--- src/rtl/shift_sequencer_pkg.sv ---
// Shared definitions for the register-specified shift sequencer: shift codes,
// FSM state encodings and the shift-amount load rule.
package shift_sequencer_pkg;

    typedef enum logic [1:0] {
        SH_LSL = 2'b00,
        SH_LSR = 2'b01,
        SH_ASR = 2'b10,
        SH_ROR = 2'b11
    } sh_e;

    typedef enum logic [1:0] {
        ST_IDLE  = 2'b00,
        ST_SHIFT = 2'b01,
        ST_DONE  = 2'b10
    } state_e;

    localparam logic [5:0] REM_SAT = 6'd33;

    // Linear shifts saturate at 33 so the 32nd step produces the ARM carry and the
    // extra step clears it; ROR only cares about the amount mod 32.
    function automatic logic [5:0] calc_rem(input logic [1:0] sh, input logic [7:0] amount);
        logic [5:0] r;
        if (sh == SH_ROR) begin
            r = {1'b0, amount[4:0]};
            if (amount != 8'd0 && amount[4:0] == 5'd0) r = 6'd32;
        end else begin
            r = (amount > 8'd33) ? REM_SAT : amount[5:0];
        end
        return r;
    endfunction

endpackage

--- src/rtl/shift_step.sv ---
// Combinational single-step shifter: shifts data by k (0..STEP) and returns
// the ARM-style carry-out of that step; k=0 passes data and carry through.
module shift_step
    import shift_sequencer_pkg::*;
(
    input  logic [31:0] data,
    input  logic [5:0]  k,
    input  logic [1:0]  sh,
    input  logic        cin,
    output logic [31:0] data_o,
    output logic        cout
);

    logic [32:0]        lsl_t;
    logic [32:0]        lsr_t;
    logic signed [32:0] asr_t;
    logic [31:0]        ror_t;

    // A guard bit beside the data word catches the last bit shifted out.
    always_comb begin
        lsl_t = {1'b0, data} << k;
        lsr_t = {data, 1'b0} >> k;
        asr_t = $signed({data, 1'b0}) >>> k;
        ror_t = (data >> k) | (data << (6'd32 - k));
    end

    always_comb begin
        data_o = data;
        cout   = cin;
        if (k != 6'd0) begin
            unique case (sh)
                SH_LSL: begin data_o = lsl_t[31:0];  cout = lsl_t[32]; end
                SH_LSR: begin data_o = lsr_t[32:1];  cout = lsr_t[0];  end
                SH_ASR: begin data_o = asr_t[32:1];  cout = asr_t[0];  end
                SH_ROR: begin data_o = ror_t;        cout = ror_t[31]; end
            endcase
        end
    end

endmodule

--- src/rtl/shift_sequencer.sv ---
// Multi-cycle controller for register-specified shifts: iterates a step shifter
// at most STEP bits per cycle and hands back an ARM-exact result and carry.
module shift_sequencer
    import shift_sequencer_pkg::*;
#(
    parameter int STEP = 4
) (
    input  logic        clk,
    input  logic        reset_n,
    input  logic        flush,
    input  logic        in_valid,
    output logic        in_ready,
    input  logic [31:0] operand,
    input  logic [1:0]  sh,
    input  logic [7:0]  amount,
    input  logic        carry_in,
    output logic        out_valid,
    input  logic        out_ready,
    output logic [31:0] result,
    output logic        carry_out
);

    localparam logic [5:0] STEP_K = 6'(STEP);

    state_e      state_q;
    logic [5:0]  rem_q;
    logic [31:0] data_q;
    logic        cy_q;
    logic [1:0]  sh_q;
    logic        in_ready_q;
    logic        out_valid_q;
    logic [31:0] result_q;
    logic        carry_out_q;

    logic [5:0]  k_d;
    logic [5:0]  rem_d;
    logic [5:0]  rem_ld_d;
    logic [31:0] step_data;
    logic        step_cy;

    always_comb begin
        k_d      = (rem_q < STEP_K) ? rem_q : STEP_K;
        rem_d    = rem_q - k_d;
        rem_ld_d = calc_rem(sh, amount);
    end

    shift_step u_step (
        .data   (data_q),
        .k      (k_d),
        .sh     (sh_q),
        .cin    (cy_q),
        .data_o (step_data),
        .cout   (step_cy)
    );

    // Outputs are captured only on entry to DONE, so flush leaves the last
    // delivered result on the bus rather than a partial shift.
    always_ff @(posedge clk or negedge reset_n) begin
        if (!reset_n) begin
            state_q     <= ST_IDLE;
            rem_q       <= 6'd0;
            data_q      <= 32'd0;
            cy_q        <= 1'b0;
            sh_q        <= 2'b00;
            in_ready_q  <= 1'b1;
            out_valid_q <= 1'b0;
            result_q    <= 32'd0;
            carry_out_q <= 1'b0;
        end else if (flush) begin
            state_q     <= ST_IDLE;
            rem_q       <= 6'd0;
            in_ready_q  <= 1'b1;
            out_valid_q <= 1'b0;
        end else begin
            unique case (state_q)
                ST_IDLE: begin
                    if (in_valid) begin
                        data_q     <= operand;
                        sh_q       <= sh;
                        cy_q       <= carry_in;
                        rem_q      <= rem_ld_d;
                        in_ready_q <= 1'b0;
                        if (rem_ld_d == 6'd0) begin
                            state_q     <= ST_DONE;
                            out_valid_q <= 1'b1;
                            result_q    <= operand;
                            carry_out_q <= carry_in;
                        end else begin
                            state_q <= ST_SHIFT;
                        end
                    end
                end
                ST_SHIFT: begin
                    data_q <= step_data;
                    cy_q   <= step_cy;
                    rem_q  <= rem_d;
                    if (rem_d == 6'd0) begin
                        state_q     <= ST_DONE;
                        out_valid_q <= 1'b1;
                        result_q    <= step_data;
                        carry_out_q <= step_cy;
                    end
                end
                ST_DONE: begin
                    if (out_ready) begin
                        state_q     <= ST_IDLE;
                        out_valid_q <= 1'b0;
                        in_ready_q  <= 1'b1;
                    end
                end
                default: begin
                    state_q     <= ST_IDLE;
                    in_ready_q  <= 1'b1;
                    out_valid_q <= 1'b0;
                end
            endcase
        end
    end

    assign in_ready  = in_ready_q;
    assign out_valid = out_valid_q;
    assign result    = result_q;
    assign carry_out = carry_out_q;

endmodule

--- config.mk ---
export PLATFORM = ihp-sg13g2
export DESIGN_NAME = shift_sequencer
export DESIGN_NICKNAME = d
export VERILOG_FILES = /design/src/rtl/shift_sequencer_pkg.sv /design/src/rtl/shift_step.sv /design/src/rtl/shift_sequencer.sv
export SDC_FILE = /design/constraint.sdc
export NUM_CORES = 1
export LEC_CHECK = 0
export ABC_AREA = 0
export BUFFER_PORTS_ARGS = -buffer_cell sg13g2_buf_2
export CAP_MARGIN = 20
export CORE_MARGIN = 20
export CORE_UTILIZATION = 60
export DETAILED_ROUTE_END_ITERATION = 12
export PLACE_DENSITY = 0.8
export SLEW_MARGIN = 25
export SYNTH_ARGS = -nofsm -noshare
export SYNTH_HDL_FRONTEND = slang
export SYNTH_HIERARCHICAL = 1
export SYNTH_SLANG_ARGS = --single-unit
--- constraint.sdc ---
create_clock -name clk -period 3.2 [get_ports clk]
set_input_delay 0.64 -clock clk [delete_from_list [all_inputs] [get_ports clk]]
set_output_delay 0.64 -clock clk [all_outputs]
set_load 0.01 [all_outputs]
==> impl_metrics.tcl, run 1 <==
set metrics [dict create \
    fanout_violations 1 \
    detailroute.wirelength.metal3_um 20400 \
    totalWireLength_um 46200 \
    synthesis.yosys.warnings 4 \
    ys_types 39 \
    clkLatencyLatePin_ps 300 \
    tritoncts.num_buffers 17 \
    synth_sequential_area_ratio_pct 21.4 \
    flop2flop_setup_slack_ps 430 \
    hold_end "in_ready$_DFFE_PN1P_" \
    tns_ps 0 \
    gr-max-usage-layer "Metal2" \
    placed_cells_incl_taps 1110 \
    core-area_mm2 0.0286 \
    io_buffer_count 82 \
    crit_buf_inv 3 \
    finalClockSkew_ps 4.43 \
    multiInputGateArea_mm2 0.0121 \
    cts.sinks 78 \
    vias_per_cell 8.30 \
    worst-endpoint-arrival_ps 2950 \
    seqCellArea_mm2 0.00382 \
    antenna_violations_before_repair 0 \
    worst_ir_drop_vdd_mv 9.29 \
    first_pass_iters 6 \
    synthesis.area_mm2 0.0178 \
    slew_viol_final 0 \
    worstHoldStart "in_ready$_DFFE_PN1P_" \
    p_leak_nw 745 \
    final_cell_mix "sg13g2_mux2_1, sg13g2_buf_1, sg13g2_buf_2, sg13g2_dfrbpq_1, sg13g2_mux4_1" \
    nFillCells 1412 \
    failed_checks "fanout limit" \
    track_usage_pct 13.4 \
    tightest_slew_ps 447 \
    timing.fmax_mhz 361 \
    hold_viol_final 0 \
    clk_transition_reported_paths_ps 30 \
    min_period_ps 2770 \
    cts_setup_buffers 0 \
    p_total_mw 7.01 \
    postSynth.topFlopCell "sg13g2_dfrbpq_1" \
    relSlewSlack_pct 82.2 \
    gr-usage-metal2_pct 30.6 \
    area_growth_syn_to_layout_pct 4.56 \
    cp.required_ps 3380 \
    endpoint_kind "flip-flop" \
    final_layout_size_suffix_gt1_share_pct 13.4 \
    status "finished with violations" \
    root_buffer "sg13g2_buf_8" \
    ctsHoldBuffers 0 \
    grt_start_max_net_pins 51 \
    via_count 9369 \
    timing.final.crit_share_pct 86.6 \
    place.gp.congestion 0.676 \
    drt-initial-drc-count 856 \
    worst_path_most_repeated_cell "sg13g2_mux2_1" \
    instances_no_fill 1129 \
    dieHeight_um 212 \
    initial_utilization_pct 62.4 \
    number_of_storage_elements_in_the_synthesis_netlist 78 \
    std_cell_rows 44 \
    crit-reg2reg-launch "rem_q[4]$_DFFE_PN0P_" \
    fp.dieArea_mm2 0.0451 \
    cp-start-kind "flip-flop" \
    layout_commonest_cell "sg13g2_mux2_1" \
    critPathSlowestCell "sg13g2_nand4_1" \
    cpPeakStageDelay_ps 320 \
    dp.final_hpwl_um 36900 \
    number_of_global_route_vias_before_repair 9098 \
    first_pass_grt_wire_length_um 68200 \
    cts_tree "done" \
    drc 0 \
    hold_path_class "reg2reg" \
    groute.layer.metal3.usage_pct 21.6 \
    reg2regPathDepth 12 \
    cts_buffer_depth 2 \
    synth_area_per_cell_um2 17.5 \
    grt_remaining_overflow 0 \
    timing.final.setup_violations 0 \
    routed_wl_metal4_um 5330 \
    drt-wirelength-per-cell_um 40.9 \
    crit_path_cell_trace "nor4_1 -> and2_1 -> buf_8 -> buf_2 -> buf_2 -> mux2_2 -> mux4_1 -> mux2_1 -> o21ai_1 -> nand4_1 -> mux2_1 -> mux2_1" \
    antennaDiodeCount 0 \
    drtAntennaViolNets 0 \
    worst-path-max-fanout 8 \
    rsz0062_at_grt "false" \
    post_route_metal2_wirelength_um 19400 \
    regToRegEndpoint "data_q[19]$_DFFE_PN0P_" \
    cts-resized-gates 0 \
    worst_path_dominant_cell_family "multiplexers" \
    synth_cells 1020 \
    power.density_cell_area_mw_per_mm2 376 \
    final_net_count 1177 \
    n_tap_cell 0 \
    max_cap_viols 0 \
    die_w_um 212 \
    io-pin-count 83 \
    gr-usage-metal4_pct 2.09 \
    htree_levels 4 \
    instance_count_along_the_most_critical_hold_path 2 \
    critPathKind "reg2reg" \
]
cells by family after synthesis:
kind of cell	Yosys count	synth area share [%]
and+or+nand+nor	262	13.4
AOI/OAI and AO/OA	176	10.4
xor gates and xnor gates	2	0.163
DFF	78	21.4
other	1	0.0407
buffers and inverters	151	10.5
muxes	350	44.0
worst register-to-register path: stages, from the launching register on:
cell             delay, ps
sg13g2_dfrbpq_1        220
sg13g2_nor4_1          270
sg13g2_and2_1          300
sg13g2_buf_8           160
sg13g2_buf_2           140
sg13g2_buf_2           170
sg13g2_mux2_2          260
sg13g2_mux4_1          270
sg13g2_mux2_1          140
sg13g2_o21ai_1          90
sg13g2_nand4_1         320
sg13g2_mux2_1          220
sg13g2_mux2_1          120
how the worst max path moves through the flow:
stage                                     from                     end  cells past startpoint  slack [ps]
after floorplan           rem_q[2]$_DFFE_PN0P_  result[27]$_DFFE_PN0P_                     12        1200
after global placement    rem_q[2]$_DFFE_PN0P_  data_q[19]$_DFFE_PN0P_                     12         560
after detailed placement  rem_q[4]$_DFFE_PN0P_  data_q[19]$_DFFE_PN0P_                     12         490
after CTS                 rem_q[4]$_DFFE_PN0P_  data_q[19]$_DFFE_PN0P_                     12         500
after global routing      rem_q[4]$_DFFE_PN0P_        cy_q$_DFFE_PN0P_                     14         330
final                     rem_q[4]$_DFFE_PN0P_  data_q[19]$_DFFE_PN0P_                     12         430
layer usage:
| layer | up-vias | share of wire, % |
|---|---|---|
| Metal4 | 109 | 12 |
| Metal2 | 4347 | 42 |
| Metal1 | 4171 | - |
| Metal5 | - | 2.4 |
| Metal3 | 742 | 44 |
cells in the mapped netlist, types with 6 or more instances:
cell             count  area (um2)
sg13g2_nand3b_1      7        88.9
sg13g2_mux4_1       74        2820
sg13g2_buf_8        23         543
sg13g2_nor4_1        6        65.3
sg13g2_a21o_1       16         203
sg13g2_and2_1       29         263
sg13g2_a221oi_1     24         348
sg13g2_nor2_1       37         269
sg13g2_nand3_1      30         272
sg13g2_buf_2        37         336
sg13g2_mux2_2       11         220
sg13g2_nand2b_1     13         118
sg13g2_buf_4        19         276
sg13g2_buf_1        45         327
sg13g2_nand4_1       6        65.3
sg13g2_or2_1        14         127
sg13g2_a22oi_1      43         466
sg13g2_nor3_1       14         127
sg13g2_o21ai_1      57         517
sg13g2_inv_1        17        92.5
sg13g2_mux2_1      265        4810
sg13g2_nor2b_1      17         154
sg13g2_a21oi_1      36         327
sg13g2_buf_16        6         272
sg13g2_nand2_1      61         443
sg13g2_dfrbpq_1     78        3820
power by group:
| part | total (mW) | internal (mW) | switching (mW) |
|---|---|---|---|
| sequential | 2.07 | 1.84 | 0.233 |
| combinational | 3.86 | 1.84 | 2.02 |
| clock | 1.08 | 0.750 | 0.335 |
| total | 7.01 | 4.42 | 2.59 |
through the flow:
stage	hold slack [ps]	area, um2	setup WS [ps]	utilization, %
after floorplan	280	17800	1200	-
after global placement	302	17900	565	62.6
after detailed placement	300	17900	493	62.6
after CTS	308	18600	502	65.2
after global routing	320	18600	330	65.2
final	312	18600	430	65.2
flip-flops by register name, summed over array words and instances (netlist names):
register / count
carry_out: 1
cy_q: 1
data_q: 32
in_ready: 1
out_valid: 1
rem_q: 6
result: 32
sh_q: 2
state_q: 2
final cells by class:
cell class                 count  area share [%]
tie                            3           0.117
timing repair buffer         218            9.61
multi-input combinational    790            65.0
sequential                    78            20.5
clock buffer                  17            4.02
clock inverter                 2          0.0584
inverter                      21           0.652
No activity file was read; power rests on OpenSTA's default activity.
==> inputs of run 2 (changes only) <==
Settings changed: CELL_PAD_IN_SITES_DETAIL_PLACEMENT set to 1, CELL_PAD_IN_SITES_GLOBAL_PLACEMENT set to 1, CORE_UTILIZATION 60 to 56, PLACE_DENSITY 0.8 to not set, PLACE_DENSITY_LB_ADDON set to 0.1.
==> run 2 against run 1 <==
The flow still finishes with violations (fanout limit). First-iteration DRC count shrank 14%. Via count hardly changed. Final area decreased by 0.19%. Core utilization down 5.1 points. Clock power hardly changed. Die area rose by 5.8%. Non-clock buffer count is the same. Flip-flop and latch count stayed put. Cell count stayed put. Clock-buffer cell count unchanged. Hold slack gained 5.0 ps. Wire length up 16%.
==> impl_metrics.tcl, run 2 (synthesized netlist as in run 1, its figures left out) <==
set metrics [dict create \
    worst_ir_drop_vdd_mv 7.02 \
    cts-resized-gates 0 \
    grt_remaining_overflow 0 \
    multiInputGateArea_mm2 0.0121 \
    area_growth_syn_to_layout_pct 4.37 \
    instance_count_along_the_most_critical_hold_path 2 \
    worst-path-max-fanout 8 \
    drt-initial-drc-count 734 \
    gr-usage-metal4_pct 1.97 \
    timing.final.setup_violations 0 \
    reg2regPathDepth 12 \
    failed_checks "fanout limit" \
    rsz0062_at_grt "false" \
    tns_ps 0 \
    io-pin-count 83 \
    slew_viol_final 0 \
    first_pass_iters 5 \
    grt_start_max_net_pins 51 \
    final_cell_mix "sg13g2_mux2_1, sg13g2_buf_1, sg13g2_buf_2, sg13g2_dfrbpq_1, sg13g2_mux4_1" \
    htree_levels 4 \
    finalClockSkew_ps 7.43 \
    fp.dieArea_mm2 0.0477 \
    critPathKind "reg2reg" \
    number_of_global_route_vias_before_repair 9441 \
    relSlewSlack_pct 79.5 \
    min_period_ps 2830 \
    worst-endpoint-arrival_ps 3010 \
    gr-usage-metal2_pct 35.3 \
    layout.core_utilization_pct 60.1 \
    critPathSlowestCell "sg13g2_mux4_1" \
    final_layout_size_suffix_gt1_share_pct 12.7 \
    clk_transition_reported_paths_ps 30 \
    crit_path_cell_trace "nor4_1 -> and2_1 -> buf_1 -> buf_1 -> mux4_1 -> mux2_1 -> mux2_1 -> a22oi_1 -> and4_1 -> o21ai_1 -> mux2_1 -> mux2_1" \
    drc 0 \
    final_net_count 1177 \
    via_count 9378 \
    cts.sinks 78 \
    tritoncts.num_buffers 17 \
    drt-wirelength-per-cell_um 47.5 \
    root_buffer "sg13g2_buf_8" \
    dp.final_hpwl_um 43300 \
    die_w_um 218 \
    hold_viol_final 0 \
    initial_utilization_pct 57.6 \
    fanout_violations 1 \
    clkLatencyLatePin_ps 300 \
    status "finished with violations" \
    timing.final.crit_share_pct 88.6 \
    totalWireLength_um 53700 \
    std_cell_rows 46 \
    worst_path_most_repeated_cell "sg13g2_mux2_1" \
    cts_buffer_depth 2 \
    endpoint_kind "flip-flop" \
    io_buffer_count 82 \
    cts_tree "done" \
    dieHeight_um 218 \
    max_cap_viols 0 \
    tightest_slew_ps 515 \
    n_tap_cell 0 \
    cpPeakStageDelay_ps 350 \
    antennaDiodeCount 0 \
    place.gp.congestion 0.613 \
    cts_setup_buffers 0 \
    first_pass_grt_wire_length_um 77900 \
    post-route-worst-setup-slack_ps 366 \
    vias_per_cell 8.31 \
    layout_commonest_cell "sg13g2_mux2_1" \
    seqCellArea_mm2 0.00382 \
    core-area_mm2 0.0310 \
    ctsHoldBuffers 0 \
    nFillCells 1978 \
    groute.layer.metal3.usage_pct 22.9 \
    p_leak_nw 786 \
    cp-start-kind "flip-flop" \
    preCtsSetupSlack_ps 431 \
    track_usage_pct 14.7 \
    timing.fmax_mhz 353 \
    drtAntennaViolNets 0 \
    gr-max-usage-layer "Metal2" \
    hold_path_class "reg2reg" \
    antenna_violations_before_repair 0 \
    cp.required_ps 3380 \
    power.density_cell_area_mw_per_mm2 385 \
]
run 2: changes by cell type in the layout (fill, tap and decap cells not counted):
cell	change
sg13g2_buf_1	+8
sg13g2_buf_2	-6
sg13g2_buf_4	-1
sg13g2_buf_8	-1
run 2: cell type report:
cell class / instances / share of cell area, %
tie cells: 3 / 0.117
flip-flops and latches: 78 / 20.5
inverters: 21 / 0.653
repair buffers: 218 / 9.44
multi-input cells: 790 / 65.2
clock buffers: 17 / 4.03
clock inverters: 2 / 0.0585
run 2: final timing paths:
path / slack (ps) / end / start
worst min register to register: 320 / out_valid$_DFFE_PN0P_ / out_valid$_DFFE_PN0P_
min in group asynchronous: 570 / rem_q[4]$_DFFE_PN0P_ / reset_n
max in group asynchronous: 1880 / result[24]$_DFFE_PN0P_ / reset_n
worst min-delay path: 320 / out_valid$_DFFE_PN0P_ / out_valid$_DFFE_PN0P_
worst max register to register: 370 / data_q[24]$_DFFE_PN0P_ / rem_q[4]$_DFFE_PN0P_
worst max-delay path: 370 / data_q[24]$_DFFE_PN0P_ / rem_q[4]$_DFFE_PN0P_
run 2: worst max-delay path, delay by kind of cell (launching register included):
| family | cells | cell delay (ps) |
|---|---|---|
| AOI/OAI and AO/OA | 2 | 330 |
| and+or+nand+nor | 3 | 780 |
| buffers and inverters | 2 | 460 |
| muxes | 5 | 930 |
| DFF | 1 | 220 |
run 2: stage by stage:
stage | instances | cell area (um2) | power (mW) | hold slack (ps)
final | 1129 | 18600 | 7.17 | 317
after global routing | 1129 | 18600 | 7.46 | 326
after CTS | 1129 | 18600 | 7.04 | 313
after detailed placement | 1110 | 17800 | 5.93 | 305
after global placement | 1110 | 17800 | 5.86 | 298
after floorplan | 1022 | 17800 | 4.84 | 280
run 2: power breakdown:
| part | switching, mW | internal, mW |
|---|---|---|
| clock | 0.330 | 0.749 |
| combinational | 2.18 | 1.83 |
| sequential | 0.236 | 1.84 |
| total | 2.75 | 4.42 |
run 2: metal layers:
layer,part of all wire (%),routed length [um],up-vias
Metal1,-,-,4174
Metal2,47,25200,4623
Metal4,8.4,4530,41
Metal3,44,23400,540
Metal5,0.99,530,-
==> inputs of run 3 (changes only) <==
Settings changed: CORE_UTILIZATION 56 to 45.
==> run 3 against run 2 <==
The flow still finishes with violations (fanout limit). Clock power hardly changed. Combinational power about the same. Core utilization down 12 points. Clock-buffer cell count unchanged. Via count decreased by 3.0%. Final area about the same. Power decreased by 0.27%. First-iteration DRC count is 4.2% lower. Sequential share of layout area barely moved. Flip-flop and latch count did not move. Die area is 20% higher. Largest cell class unchanged. Highest routed layer unchanged.
==> impl_metrics.tcl, run 3 (synthesized netlist as in run 1, its figures left out) <==
set metrics [dict create \
    core-area_mm2 0.0383 \
    rsz0062_at_grt "false" \
    std_cell_rows 51 \
    worst_path_dominant_cell_family "buffers and inverters" \
    p_leak_nw 1250 \
    drt-initial-drc-count 703 \
    post-route-worst-setup-slack_ps 348 \
    power_frac_comb_pct 56.0 \
    timing.fmax_mhz 351 \
    layout_commonest_cell "sg13g2_mux2_1" \
    initial_utilization_pct 46.5 \
    crit_path_cell_trace "nor4_1 -> and2_1 -> buf_2 -> buf_8 -> buf_2 -> buf_1 -> buf_2 -> mux4_1 -> mux2_1 -> nand3b_1 -> nand3_1 -> o21ai_1 -> o21ai_1 -> mux2_1 -> mux2_1" \
    io_buffer_count 82 \
    final_layout_size_suffix_gt1_share_pct 12.6 \
    failed_checks "fanout limit" \
    placed_cells_incl_taps 1106 \
    worst-path-max-fanout 8 \
    preCtsSetupSlack_ps 364 \
    hold_viol_final 0 \
    sequentialPowerShare_pct 28.9 \
    tritoncts.num_buffers 17 \
    reg2regPathDepth 15 \
    root_buffer "sg13g2_buf_8" \
    drt-wirelength-per-cell_um 47.7 \
    drc 0 \
    htree_levels 4 \
    relSlewSlack_pct 80.1 \
    clk_transition_reported_paths_ps 30 \
    place.gp.congestion 0.617 \
    min_period_ps 2850 \
    vias_per_cell 8.09 \
    tns_ps 0 \
    tightest_slew_ps 500 \
    cp.required_ps 3380 \
    timing.final.crit_share_pct 89.1 \
    power.density_cell_area_mw_per_mm2 385 \
    power.share.switching_pct 38.1 \
    instance_count_along_the_most_critical_hold_path 2 \
    instances_no_fill 1125 \
    post_route_metal2_wirelength_um 24700 \
    grt_remaining_overflow 0 \
    slew_viol_final 0 \
    timing.final.setup_violations 0 \
    timing.hold.ws_ps 309 \
    cts.sinks 78 \
    ctsHoldBuffers 0 \
    final_cell_mix "sg13g2_mux2_1, sg13g2_buf_1, sg13g2_buf_2, sg13g2_dfrbpq_1, sg13g2_mux4_1" \
    antenna_violations_before_repair 0 \
    cts-resized-gates 0 \
    nFillCells 2549 \
    worst-endpoint-arrival_ps 3040 \
    track_usage_pct 12.1 \
    endpoint_kind "flip-flop" \
    dieHeight_um 239 \
    routed_wl_metal4_um 3620 \
    critPathSlowestCell "sg13g2_nor4_1" \
    io-pin-count 83 \
    first_pass_iters 4 \
    cp.depth 15 \
    cts_buffer_depth 2 \
    antennaDiodeCount 0 \
    n_tap_cell 0 \
    finalClockSkew_ps 7.75 \
    cts_tree "done" \
    p_sw_mw 2.73 \
    clkLatencyLatePin_ps 300 \
    totalWireLength_um 53600 \
    cpPeakStageDelay_ps 290 \
    first_pass_grt_wire_length_um 77400 \
    critPathKind "reg2reg" \
    die_w_um 239 \
    clkPwrFrac_pct 15.2 \
    cts_setup_buffers 0 \
    status "finished with violations" \
    fp.dieArea_mm2 0.0571 \
    crit_buf_inv 5 \
    max_cap_viols 0 \
    hold_path_class "reg2reg" \
    dp.final_hpwl_um 44200 \
    detailroute.wirelength.metal3_um 24700 \
    number_of_global_route_vias_before_repair 9397 \
    via_count 9096 \
    intPower_mw 4.42 \
    worst_ir_drop_vdd_mv 6.03 \
    grt_start_max_net_pins 51 \
    drtAntennaViolNets 0 \
    cp-start-kind "flip-flop" \
    fanout_violations 1 \
    area_growth_syn_to_layout_pct 4.31 \
    final_net_count 1173 \
]
==> run 3: changes by cell type in the layout (fill, tap and decap cells not counted) <==
cell and change:
sg13g2_buf_8 +1, sg13g2_buf_1 -3, sg13g2_buf_2 -3, sg13g2_buf_4 +1
==> run 3: final timing paths <==
kind	to	from	slack, ps
max in group asynchronous	data_q[30]$_DFFE_PN0P_	reset_n	1870
setup reg to reg	data_q[22]$_DFFE_PN0P_	rem_q[2]$_DFFE_PN0P_	350
hold reg to reg	out_valid$_DFFE_PN0P_	out_valid$_DFFE_PN0P_	310
hold / removal	out_valid$_DFFE_PN0P_	out_valid$_DFFE_PN0P_	310
min in group asynchronous	state_q[1]$_DFFE_PN0P_	reset_n	550
setup / recovery	data_q[22]$_DFFE_PN0P_	rem_q[2]$_DFFE_PN0P_	350
==> run 3: per-layer routing <==
metal   global-route usage (%)  up-vias  part of all wire (%)
Metal5                   0.419        -                   1.2
Metal4                   0.922       29                   6.7
Metal3                    19.9      421                    46
Metal2                    28.3     4476                    46
Metal1                       -     4170                     -
==> run 3: power groups by stage <==
| stage | registers [mW] | clock network (mW) | logic, mW |
|---|---|---|---|
| floorplan | 1.98 | 0 | 2.86 |
| global placement | 2.08 | 0 | 3.86 |
| detailed placement | 2.08 | 0 | 3.87 |
| CTS | 2.07 | 1.10 | 3.88 |
| global route | 2.11 | 1.15 | 4.24 |
| finish | 2.06 | 1.09 | 4.00 |
==> run 3: tightest hold or removal path, cell delays in order, from the launching register on <==
cell and delay (ps):
sg13g2_dfrbpq_1 180, sg13g2_nand2_1 40, sg13g2_a221oi_1 50
==> run 3: cell type report <==
cell class | count | area [um2] | area share, %
sequential | 78 | 3820 | 20.6
clock inverter | 2 | 10.9 | 0.0586
inverter | 21 | 122 | 0.654
tie | 3 | 21.8 | 0.117
timing repair buffer | 214 | 1750 | 9.39
clock buffer | 17 | 749 | 4.03
multi-input combinational | 790 | 12100 | 65.2
==> run 3: stage by stage <==
stage / area, um2 / power [mW] / util, %
6_report: 18600 / 7.15 / 48.5
4_1_cts: 18600 / 7.06 / 48.5
5_1_grt: 18600 / 7.49 / 48.5
2_1_floorplan: 17800 / 4.84 / -
3_5_place_dp: 17800 / 5.95 / 46.5
3_3_place_gp: 17800 / 5.94 / 46.5
